--- src/rtl/halfband_mac_sequencer_if.sv ---
// Bus between the half-band MAC sequencer and its surroundings: sample
// source handshake, sample RAM / coefficient ROM addressing, MAC control
// and the decimated-output handshake towards the sink.
interface halfband_mac_sequencer_if #(
    parameter int AW = 5,
    parameter int CW = 5
);
    logic          in_valid;
    logic          in_ready;
    logic          buf_we;
    logic          buf_wzero;
    logic [AW-1:0] buf_waddr;
    logic [AW-1:0] buf_raddr;
    logic [CW-1:0] coef_addr;
    logic          mac_en;
    logic          mac_clr;
    logic          out_valid;
    logic          out_ready;
    logic          busy;

    // Sequencer side: drives RAM/ROM/MAC control and both ready/valid outputs.
    modport master (
        input  in_valid,
        input  out_ready,
        output in_ready,
        output buf_we,
        output buf_wzero,
        output buf_waddr,
        output buf_raddr,
        output coef_addr,
        output mac_en,
        output mac_clr,
        output out_valid,
        output busy
    );

    // Environment side: sample source, datapath and output sink.
    modport slave (
        output in_valid,
        output out_ready,
        input  in_ready,
        input  buf_we,
        input  buf_wzero,
        input  buf_waddr,
        input  buf_raddr,
        input  coef_addr,
        input  mac_en,
        input  mac_clr,
        input  out_valid,
        input  busy
    );
endinterface

--- src/rtl/halfband_mac_sequencer.sv ---
// Controller for a time-multiplexed half-band decimate-by-2 FIR.
// Writes accepted samples into a circular RAM, and after every second
// sample walks the even taps plus the centre tap through a single MAC,
// waits for the MAC pipeline, then offers one decimated output.
module halfband_mac_sequencer #(
    parameter int N       = 31,
    parameter int MAC_LAT = 2,
    parameter int AW      = 5
) (
    input  logic                    clk,
    input  logic                    reset,
    halfband_mac_sequencer_if.master bus
);
    localparam int PHASE_TAPS = (N + 1) / 2;
    localparam int MAC_CYCLES = PHASE_TAPS + 1;
    localparam int CW         = $clog2(MAC_CYCLES);
    // Tap counter must also hold MAC_CYCLES itself (the "done" value).
    localparam int JW         = $clog2(MAC_CYCLES + 1);
    localparam int CENTRE     = (N - 1) / 2;
    localparam int DW         = (MAC_LAT > 1) ? $clog2(MAC_LAT) : 1;

    localparam logic [2:0] ST_INIT  = 3'd0;
    localparam logic [2:0] ST_IDLE  = 3'd1;
    localparam logic [2:0] ST_ACCUM = 3'd2;
    localparam logic [2:0] ST_DRAIN = 3'd3;
    localparam logic [2:0] ST_WAIT  = 3'd4;

    localparam logic [AW-1:0] ADDR_ONE  = AW'(1);
    localparam logic [AW-1:0] ADDR_LAST = {AW{1'b1}};
    localparam logic [AW-1:0] CENTRE_OFS = AW'(CENTRE);
    localparam logic [JW-1:0] J_ONE     = JW'(1);
    localparam logic [JW-1:0] J_DONE    = JW'(MAC_CYCLES);
    localparam logic [JW-1:0] J_CENTRE  = JW'(PHASE_TAPS);
    localparam logic [DW-1:0] D_ONE     = DW'(1);
    localparam logic [DW-1:0] D_LAST    = DW'(MAC_LAT - 1);

    // Parameter sanity: the centre tap must land on an odd index and the
    // circular buffer must hold a full window plus the incoming sample.
    generate
        if (N % 4 != 3) begin : g_bad_n
            $error("halfband_mac_sequencer: N %% 4 must equal 3");
        end
        if ((1 << AW) < N + 1) begin : g_bad_aw
            $error("halfband_mac_sequencer: 2**AW must be >= N+1");
        end
        if (MAC_LAT < 1) begin : g_bad_lat
            $error("halfband_mac_sequencer: MAC_LAT must be >= 1");
        end
    endgenerate

    logic [2:0]    state_q,     state_d;
    logic [AW-1:0] wr_ptr_q,    wr_ptr_d;
    logic          phase_q,     phase_d;
    logic [AW-1:0] newest_q,    newest_d;
    logic [JW-1:0] j_q,         j_d;
    logic [DW-1:0] drain_q,     drain_d;
    logic [AW-1:0] raddr_q,     raddr_d;
    logic [CW-1:0] coef_q,      coef_d;
    logic          mac_en_q,    mac_en_d;
    logic          mac_clr_q,   mac_clr_d;
    logic          out_valid_q, out_valid_d;

    logic          in_ready_s;
    logic          accept_s;

    // Handshake and RAM write port decode straight from the current state.
    always_comb begin
        in_ready_s = (state_q == ST_IDLE);
        accept_s   = bus.in_valid & in_ready_s;
    end

    assign bus.in_ready  = in_ready_s;
    assign bus.buf_we    = (state_q == ST_INIT) | accept_s;
    assign bus.buf_wzero = (state_q == ST_INIT);
    assign bus.buf_waddr = wr_ptr_q;
    assign bus.buf_raddr = raddr_q;
    assign bus.coef_addr = coef_q;
    assign bus.mac_en    = mac_en_q;
    assign bus.mac_clr   = mac_clr_q;
    assign bus.out_valid = out_valid_q;
    assign bus.busy      = (state_q != ST_IDLE);

    // Next-state logic for the sequencer FSM, pointers and MAC control.
    always_comb begin
        state_d     = state_q;
        wr_ptr_d    = wr_ptr_q;
        phase_d     = phase_q;
        newest_d    = newest_q;
        j_d         = j_q;
        drain_d     = drain_q;
        raddr_d     = raddr_q;
        coef_d      = coef_q;
        mac_en_d    = 1'b0;
        mac_clr_d   = 1'b0;
        out_valid_d = out_valid_q;

        case (state_q)
            ST_INIT: begin
                // wr_ptr doubles as the zero-fill address and wraps back to 0.
                wr_ptr_d = wr_ptr_q + ADDR_ONE;
                if (wr_ptr_q == ADDR_LAST) begin
                    state_d = ST_IDLE;
                end else begin
                    state_d = ST_INIT;
                end
            end
            ST_IDLE: begin
                if (accept_s) begin
                    wr_ptr_d = wr_ptr_q + ADDR_ONE;
                    phase_d  = ~phase_q;
                    if (phase_q) begin
                        // Second sample of the pair: issue tap 0 on this edge.
                        newest_d  = wr_ptr_q;
                        state_d   = ST_ACCUM;
                        mac_en_d  = 1'b1;
                        mac_clr_d = 1'b1;
                        raddr_d   = wr_ptr_q;
                        coef_d    = '0;
                        j_d       = J_ONE;
                    end else begin
                        state_d = ST_IDLE;
                    end
                end else begin
                    state_d = ST_IDLE;
                end
            end
            ST_ACCUM: begin
                if (j_q == J_DONE) begin
                    state_d = ST_DRAIN;
                    drain_d = '0;
                end else begin
                    mac_en_d = 1'b1;
                    coef_d   = CW'(j_q);
                    j_d      = j_q + J_ONE;
                    if (j_q == J_CENTRE) begin
                        raddr_d = newest_q - CENTRE_OFS;
                    end else begin
                        raddr_d = newest_q - AW'({j_q, 1'b0});
                    end
                end
            end
            ST_DRAIN: begin
                if (drain_q == D_LAST) begin
                    state_d     = ST_WAIT;
                    out_valid_d = 1'b1;
                end else begin
                    drain_d = drain_q + D_ONE;
                end
            end
            ST_WAIT: begin
                if (out_valid_q && bus.out_ready) begin
                    out_valid_d = 1'b0;
                    state_d     = ST_IDLE;
                end else begin
                    out_valid_d = 1'b1;
                end
            end
            default: begin
                state_d     = ST_INIT;
                wr_ptr_d    = '0;
                out_valid_d = 1'b0;
            end
        endcase
    end

    // State register with synchronous reset; reset aborts any operation.
    always_ff @(posedge clk) begin
        if (reset) begin
            state_q     <= ST_INIT;
            wr_ptr_q    <= '0;
            phase_q     <= 1'b0;
            newest_q    <= '0;
            j_q         <= '0;
            drain_q     <= '0;
            raddr_q     <= '0;
            coef_q      <= '0;
            mac_en_q    <= 1'b0;
            mac_clr_q   <= 1'b0;
            out_valid_q <= 1'b0;
        end else begin
            state_q     <= state_d;
            wr_ptr_q    <= wr_ptr_d;
            phase_q     <= phase_d;
            newest_q    <= newest_d;
            j_q         <= j_d;
            drain_q     <= drain_d;
            raddr_q     <= raddr_d;
            coef_q      <= coef_d;
            mac_en_q    <= mac_en_d;
            mac_clr_q   <= mac_clr_d;
            out_valid_q <= out_valid_d;
        end
    end
endmodule

--- src/flat_wrapper.sv ---
// flat-port wrapper written by rule: the top's interface ports become plain ports
module halfband_mac_sequencer_flat 
#(
    parameter int N       = 31,
    parameter int MAC_LAT = 2,
    parameter int AW      = 5
)
  (clk, reset, bus_in_valid, bus_out_ready, bus_in_ready, bus_buf_we, bus_buf_wzero, bus_buf_waddr, bus_buf_raddr, bus_coef_addr, bus_mac_en, bus_mac_clr, bus_out_valid, bus_busy);
  halfband_mac_sequencer_if #(.AW(AW), .CW(5)) bus_i ();
  input  logic clk;
  input  logic reset;
  input wire logic [$bits(bus_i.in_valid)-1:0] bus_in_valid;
  input wire logic [$bits(bus_i.out_ready)-1:0] bus_out_ready;
  output wire logic [$bits(bus_i.in_ready)-1:0] bus_in_ready;
  output wire logic [$bits(bus_i.buf_we)-1:0] bus_buf_we;
  output wire logic [$bits(bus_i.buf_wzero)-1:0] bus_buf_wzero;
  output wire logic [$bits(bus_i.buf_waddr)-1:0] bus_buf_waddr;
  output wire logic [$bits(bus_i.buf_raddr)-1:0] bus_buf_raddr;
  output wire logic [$bits(bus_i.coef_addr)-1:0] bus_coef_addr;
  output wire logic [$bits(bus_i.mac_en)-1:0] bus_mac_en;
  output wire logic [$bits(bus_i.mac_clr)-1:0] bus_mac_clr;
  output wire logic [$bits(bus_i.out_valid)-1:0] bus_out_valid;
  output wire logic [$bits(bus_i.busy)-1:0] bus_busy;
  assign bus_i.in_valid = bus_in_valid;
  assign bus_i.out_ready = bus_out_ready;
  assign bus_in_ready = bus_i.in_ready;
  assign bus_buf_we = bus_i.buf_we;
  assign bus_buf_wzero = bus_i.buf_wzero;
  assign bus_buf_waddr = bus_i.buf_waddr;
  assign bus_buf_raddr = bus_i.buf_raddr;
  assign bus_coef_addr = bus_i.coef_addr;
  assign bus_mac_en = bus_i.mac_en;
  assign bus_mac_clr = bus_i.mac_clr;
  assign bus_out_valid = bus_i.out_valid;
  assign bus_busy = bus_i.busy;
  halfband_mac_sequencer #(.N(N), .MAC_LAT(MAC_LAT), .AW(AW)) u_core (.clk(clk), .reset(reset), .bus(bus_i));
endmodule
--- config.mk ---
export PLATFORM = ihp-sg13g2
export DESIGN_NAME = halfband_mac_sequencer_flat
export DESIGN_NICKNAME = d
export VERILOG_FILES = /design/src/rtl/halfband_mac_sequencer_if.sv /design/src/rtl/halfband_mac_sequencer.sv /design/src/flat_wrapper.sv
export SDC_FILE = /design/constraint.sdc
export NUM_CORES = 1
export LEC_CHECK = 0
export BUFFER_PORTS_ARGS = -buffer_cell sg13g2_buf_2
export CAP_MARGIN = 20
export CORE_UTILIZATION = 35
export CTS_BUF_LIST = sg13g2_buf_16
export DETAILED_ROUTE_END_ITERATION = 10
export PLACE_DENSITY = 0.56
export SLEW_MARGIN = 20
export SYNTH_ARGS = -nofsm -noshare
export SYNTH_HDL_FRONTEND = slang
export SYNTH_SLANG_ARGS = --single-unit
--- constraint.sdc ---
create_clock -name clk -period 2.54 [get_ports clk]
set_input_delay 0.127 -clock clk [delete_from_list [all_inputs] [get_ports clk]]
set_output_delay 0.127 -clock clk [all_outputs]
set_load 0.01 [all_outputs]
==> results.toml, run 1 <==
[synthesis]
seq_area_frac_synth_pct = 48.2
synth_cell_types = 30
synth_warnings = 1
synth_top_area_share_pct = 48.2
synth_seq_cells = 33
synthTopCellsByCount = "dfrbpq_1, nor2_1, nand2_1"
synth_top_cell_by_area = "dfrbpq_1"
synth.most_common_cell = "dfrbpq_1"
avgSynthCellArea_sq_um = 15.3
syn_inst = 219
yosys_most_used_dff = "dfrbpq_1"
syn-cell-area_sq_mm = 0.00335
synth.top_cells.by_area = "dfrbpq_1, a21oi_1, nor2_1"

[clocking]
cts_tree = "built"
h-tree-depth = 3
cts_made_buffers = 9
postCtsSetupBuffers = 0
clockBufferDepth = 2
clkLatencyLatePin_ns = 0.16
cts.sinks = 33
ctsResizeCount = 0
root_buffer = "buf_16"
clk_pin_slew_ns = 0.02
ctsHoldBuffers = 0

[grt]
grt-ovfl-total = 0
grt_max_degree = 9
grt_first_pass_wirelength_microns = 9780
grtUsageTotal_pct = 5.13
antenna_found_initial = 0
grt_pass1_vias = 1627

[setup_path]
crit_top_cell = "buf_1"
crit_slowest_cell = "buf_1"
r2r-start = "u_core.state_q[2]$_SDFFE_PP0P_"
start_kind = "flop"
cpPeakStageDelay_ns = 0.22
worstPathRequired_ns = 2.59
cp_cell_sequence = "buf_1, nand2b_1, nor2_2, buf_1, a21oi_2, buf_1, mux2_1, and2_1"
path_max_fanout = 8
cp.arrival_ns = 1.49
crit_type = "flop to flop"
crit_buf_inv = 3
critPathCaptureType = "flop"
crit_family = "buffers and inverters"
critPathLaunch = "u_core.state_q[2]$_SDFFE_PP0P_"

[timing]
finClkSkew_ns = 0.00157
period_minus_slack_ns = 1.44
worst_pin_slew_ns = 0.263
drv_fanout = 0
whs_ns = 0.116
drv_slew = 0
finalCritPeriodShare_pct = 56.8
fmax_mhz = 694
setup_viol = 0
maxSlewHeadroom_pct = 89.5
finalHoldViolCount = 0
tns_ns = 0
rsz0062_at_grt = "false"

[place]
place_congestion = 0.469
port_buffers = 25
hpwl_microns = 4670

[power_and_ir_drop]
p_leak_nw = 329
power_density_mw_per_mm2 = 405
ir_worst_vdd_mv = 3.05
total_power_w = 0.00171

[run]
cap_violations = 0

[detailed_routing]
top_layer_used = "Metal4"
routed_wl_microns = 6090
vias = 1554
wl_per_cell_microns = 20.8
route.detailed.drc = 0
antenna_left = 0
wl_metal2_microns = 3230
wl_metal3_microns = 2800
metal4WireLength_microns = 58
dr.pass1.iters = 4
first_iter_violations = 61
post_drt_via_cell_ratio = 5.30

[worst_hold_path]
hold_path.class = "input pin to flop"
worstHoldStart = "reset"

[floorplanning]
fp.dieH_microns = 133
core_sq_mm = 0.00921
die_area_sq_mm = 0.0177
ios = 26
taps = 0
die_x_microns = 133
start_util_pct = 36.4
rows = 25

[finish]
insertedDiodeCount = 0
area_growth_pct = 26.1
nets = 292
drive_gt1_share_pct = 13.3

[status]
outcome = "complete, no violations"
[cell families (layout without fill, tap and decap cells)]
kind of cell | Yosys count | in the layout | synth area share [%]
simple gates | 97 | 97 | 24.5
flops | 33 | 33 | 48.2
mux | 1 | 1 | 0.541
xor+xnor | 13 | 13 | 5.63
buf+inv | 22 | 64 | 5.36
compound gates | 52 | 52 | 15.5
other cells | 1 | 33 | 0.216
[layout make-up]
cell class | instances | area [sq um]
clock buffer | 9 | 408
clock inverter | 7 | 38.1
fill | 581 | 4980
inverter | 10 | 54.4
multi-input combinational | 163 | 1550
sequential | 33 | 1620
tie | 33 | 240
timing repair buffer | 38 | 321
[where the power goes]
group | total [W] | switching [W] | internal [W]
Sequential | 0.000787 | 0.0000273 | 0.000759
Combinational | 0.000211 | 0.000125 | 0.0000863
Clock | 0.000715 | 0.000193 | 0.000522
[worst paths after layout]
kind / slack [ns] / end / cells past startpoint
min reg2reg: 0.30 / u_core.bus.buf_raddr[2]$_SDFFE_PP0P_ / 2
max reg2reg: 1.10 / u_core.bus.coef_addr[0]$_SDFFE_PP0P_ / 8
min: 0.12 / u_core.bus.coef_addr[1]$_SDFFE_PP0P_ / 2
max: 1.10 / u_core.bus.coef_addr[0]$_SDFFE_PP0P_ / 8
[stage by stage]
step / utilization [%] / worst slack (ns) / area [sq um] / cells
2_1_floorplan: - / 1.48 / 3590 / 251
3_3_place_gp: 41.1 / 1.14 / 3780 / 277
3_5_place_dp: 41.1 / 1.10 / 3780 / 277
4_1_cts: 45.9 / 1.09 / 4230 / 293
5_1_grt: 45.9 / 0.961 / 4230 / 293
6_report: 45.9 / 1.10 / 4230 / 293
[flip-flops by register name, summed over array words and instances (netlist names)]
signal	flops
u_core.j_q	5
u_core.bus.mac_en	1
u_core.drain_q	1
u_core.bus.mac_clr	1
u_core.newest_q	5
u_core.bus.buf_raddr	5
u_core.bus.buf_waddr	5
u_core.state_q	3
u_core.phase_q	1
u_core.bus.out_valid	1
u_core.bus.coef_addr	5
[per-layer routing]
| layer | track usage (%) | up-vias |
|---|---|---|
| Metal1 | - | 875 |
| Metal2 | 12.6 | 664 |
| Metal3 | 8.45 | 15 |
| Metal4 | 0 | 0 |
| Metal5 | 0 | - |
[cells in the final DEF, fill, tap and decap left out, types with 4 or more instances in the layout]
master / netlist / final
buf_16: 0 / 9
dfrbpq_1: 33 / 33
xor2_1: 8 / 8
o21ai_1: 13 / 13
a21oi_1: 25 / 25
inv_1: 10 / 17
and3_1: 4 / 4
nand3_1: 8 / 8
nor2_1: 29 / 29
nand2_1: 28 / 28
tiehi: 1 / 33
nand2b_1: 8 / 8
a221oi_1: 5 / 5
xnor2_1: 5 / 5
nor2b_1: 5 / 5
buf_1: 5 / 13
and2_1: 4 / 4
a22oi_1: 7 / 7
buf_2: 4 / 25
No activity file was read; power rests on OpenSTA's default activity.
==> run 2, diff against run 1 <==
--- a/config.mk
+++ b/config.mk
@@ -10,7 +10,7 @@
 export CORE_UTILIZATION = 35
 export CTS_BUF_LIST = sg13g2_buf_16
 export DETAILED_ROUTE_END_ITERATION = 10
-export PLACE_DENSITY = 0.56
+export PLACE_DENSITY = 0.58
 export SLEW_MARGIN = 20
 export SYNTH_ARGS = -nofsm -noshare
 export SYNTH_HDL_FRONTEND = slang
==> constraint.sdc (replaced) <==
create_clock -name clk -period 1.2 [get_ports clk]
set_input_delay 0.06 -clock clk [delete_from_list [all_inputs] [get_ports clk]]
set_output_delay 0.06 -clock clk [all_outputs]
set_load 0.01 [all_outputs]
==> run 2 against run 1 <==
Net effect: maximum frequency increased by 26%; highest routed layer unchanged; combinational power increased by 130%; via count increased by 3.1%; sequential power increased by 110%; power increased by 110%; count of clock-buffer cells in the layout unchanged; critical path type unchanged; register-to-register slack got worse by 1.0 ns; sequential share of layout area decreased by 1.3 points; design area increased by 3.6%; core utilization increased by 1.7 points; worst setup slack got worse by 1.0 ns; clock power increased by 110%.
==> results.toml, run 2 (synthesized netlist as in run 1, its figures left out) <==
[setup_path]
start_kind = "flop"
worstPathRequired_ns = 1.22
path_max_fanout = 7
cp.arrival_ns = 1.16
critPathCaptureType = "flop"
crit_type = "flop to flop"

[finish]
final_common_cell = "tiehi"
final_cell_area_sq_mm = 0.00438
nFillCells = 573
area_growth_pct = 30.7
nets = 310
insertedDiodeCount = 0
drive_gt1_share_pct = 14.8
most-common-layout-cells = "tiehi, dfrbpq_1, nor2_1, buf_1, nand2_1"

[place]
port_buffers = 25
place_congestion = 0.471
hpwl_microns = 4800
place_area_sq_mm = 0.00389

[timing]
drv_slew = 0
worst_pin_slew_ns = 0.232
setup_viol = 0
drv_fanout = 0
fmax_mhz = 876
finalHoldViolCount = 0
finClkSkew_ns = 0.00167
period_minus_slack_ns = 1.14
finalCritPeriodShare_pct = 95.1
maxSlewHeadroom_pct = 90.7

[detailed_routing]
vias = 1602
wl_per_cell_microns = 19.7
route.detailed.drc = 0
post_drt_via_cell_ratio = 5.15
dr.pass1.iters = 4
antenna_left = 0
wl_metal2_microns = 3330
first_iter_violations = 60
metal4WireLength_microns = 99
wl_metal3_microns = 2710
routed_wl_microns = 6140

[floorplanning]
die_x_microns = 133
die_area_sq_mm = 0.0177
ios = 26
core_sq_mm = 0.00921
fp.dieH_microns = 133
rows = 25
start_util_pct = 36.4
taps = 0

[power_and_ir_drop]
swShare_pct = 20.0
power_density_mw_per_mm2 = 831
p_leak_nw = 320
internal-power_w = 0.00291
switchingPower_w = 0.000730
ir_worst_vdd_mv = 5.79
total_power_w = 0.00364
comb_power_share_pct = 13.1
clockPowerShare_pct = 41.3
seqPwrFrac_pct = 45.6

[clocking]
clk_pin_slew_ns = 0.02
clockBufferDepth = 2
cts_made_buffers = 9
cts_tree = "built"
root_buffer = "buf_16"
clkLatencyLatePin_ns = 0.16
h-tree-depth = 3
ctsHoldBuffers = 0
cts.sinks = 33

[worst_hold_path]
hold_path.class = "input pin to flop"

[run]
cap_violations = 0

[grt]
antenna_found_initial = 0
grt-ovfl-total = 0
grt_pass1_vias = 1671
grt_max_degree = 9
grtUsageTotal_pct = 5.12
grt_first_pass_wirelength_microns = 9950

[status]
outcome = "complete, no violations"
run 2: timing repair:
item	CTS	global route
hold endpoints to repair	0	0
endpoints found under the setup margin	0	7
setup buffers	0	4
gates resized for setup	0	6
run 2: final timing paths:
path                                                            from                              endpoint  slack, ns  cells past startpoint
worst min-delay path                                           reset            u_core.j_q[1]$_SDFFE_PP0P_       0.08                      2
worst max register to register            u_core.j_q[1]$_SDFFE_PP0P_  u_core.bus.buf_raddr[4]$_SDFFE_PP0P_       0.06                      8
worst max-delay path                      u_core.j_q[1]$_SDFFE_PP0P_  u_core.bus.buf_raddr[4]$_SDFFE_PP0P_       0.06                      8
worst min register to register  u_core.bus.coef_addr[4]$_SDFFE_PP0P_  u_core.bus.coef_addr[4]$_SDFFE_PP0P_       0.29                      2
run 2: metal layers:
metal	vias up	track usage [%]	part of all wire [%]
Metal1	912	-	-
Metal2	668	12.4	54
Metal3	22	8.49	44
Metal4	0	0	1.6
Metal5	-	0	0
run 2: layout make-up:
| type | count | area, sq um | area share, % |
|---|---|---|---|
| tie cells | 33 | 240 | 5.47 |
| clock buffers | 9 | 408 | 9.32 |
| inverters | 10 | 54.4 | 1.24 |
| clock inverters | 7 | 38.1 | 0.870 |
| multi-input cells | 163 | 1560 | 35.7 |
| repair buffers | 56 | 461 | 10.5 |
| flip-flops and latches | 33 | 1620 | 36.9 |
run 2: power groups by stage:
stage	logic (W)	registers, W	clock network (W)
after floorplan	0.000313	0.00167	0
after global placement	0.000469	0.00167	0
after detailed placement	0.000469	0.00167	0
after CTS	0.000473	0.00166	0.00153
after global routing	0.000543	0.00167	0.00158
final	0.000478	0.00166	0.00151
run 2: through the flow:
stage	setup TNS (ns)	cells	worst slack (ns)	utilization (%)	hold slack [ns]
after floorplan	0	251	0.136	-	0.227
after global placement	0	291	0.0766	42.2	0.239
after detailed placement	0	291	0.0328	42.2	0.248
after CTS	0	307	0.0163	47.1	0.0738
after global routing	-0.0410	311	-0.0144	47.6	0.0827
final	0	311	0.0588	47.6	0.0762
run 2: worst max-delay path, stage by stage, from the launching register on:
cell,delay (ns)
dfrbpq_1,0.19
buf_4,0.11
nor2b_2,0.03
o21ai_1,0.16
buf_1,0.12
and3_1,0.12
a221oi_1,0.05
and3_1,0.12
nor4_2,0.11
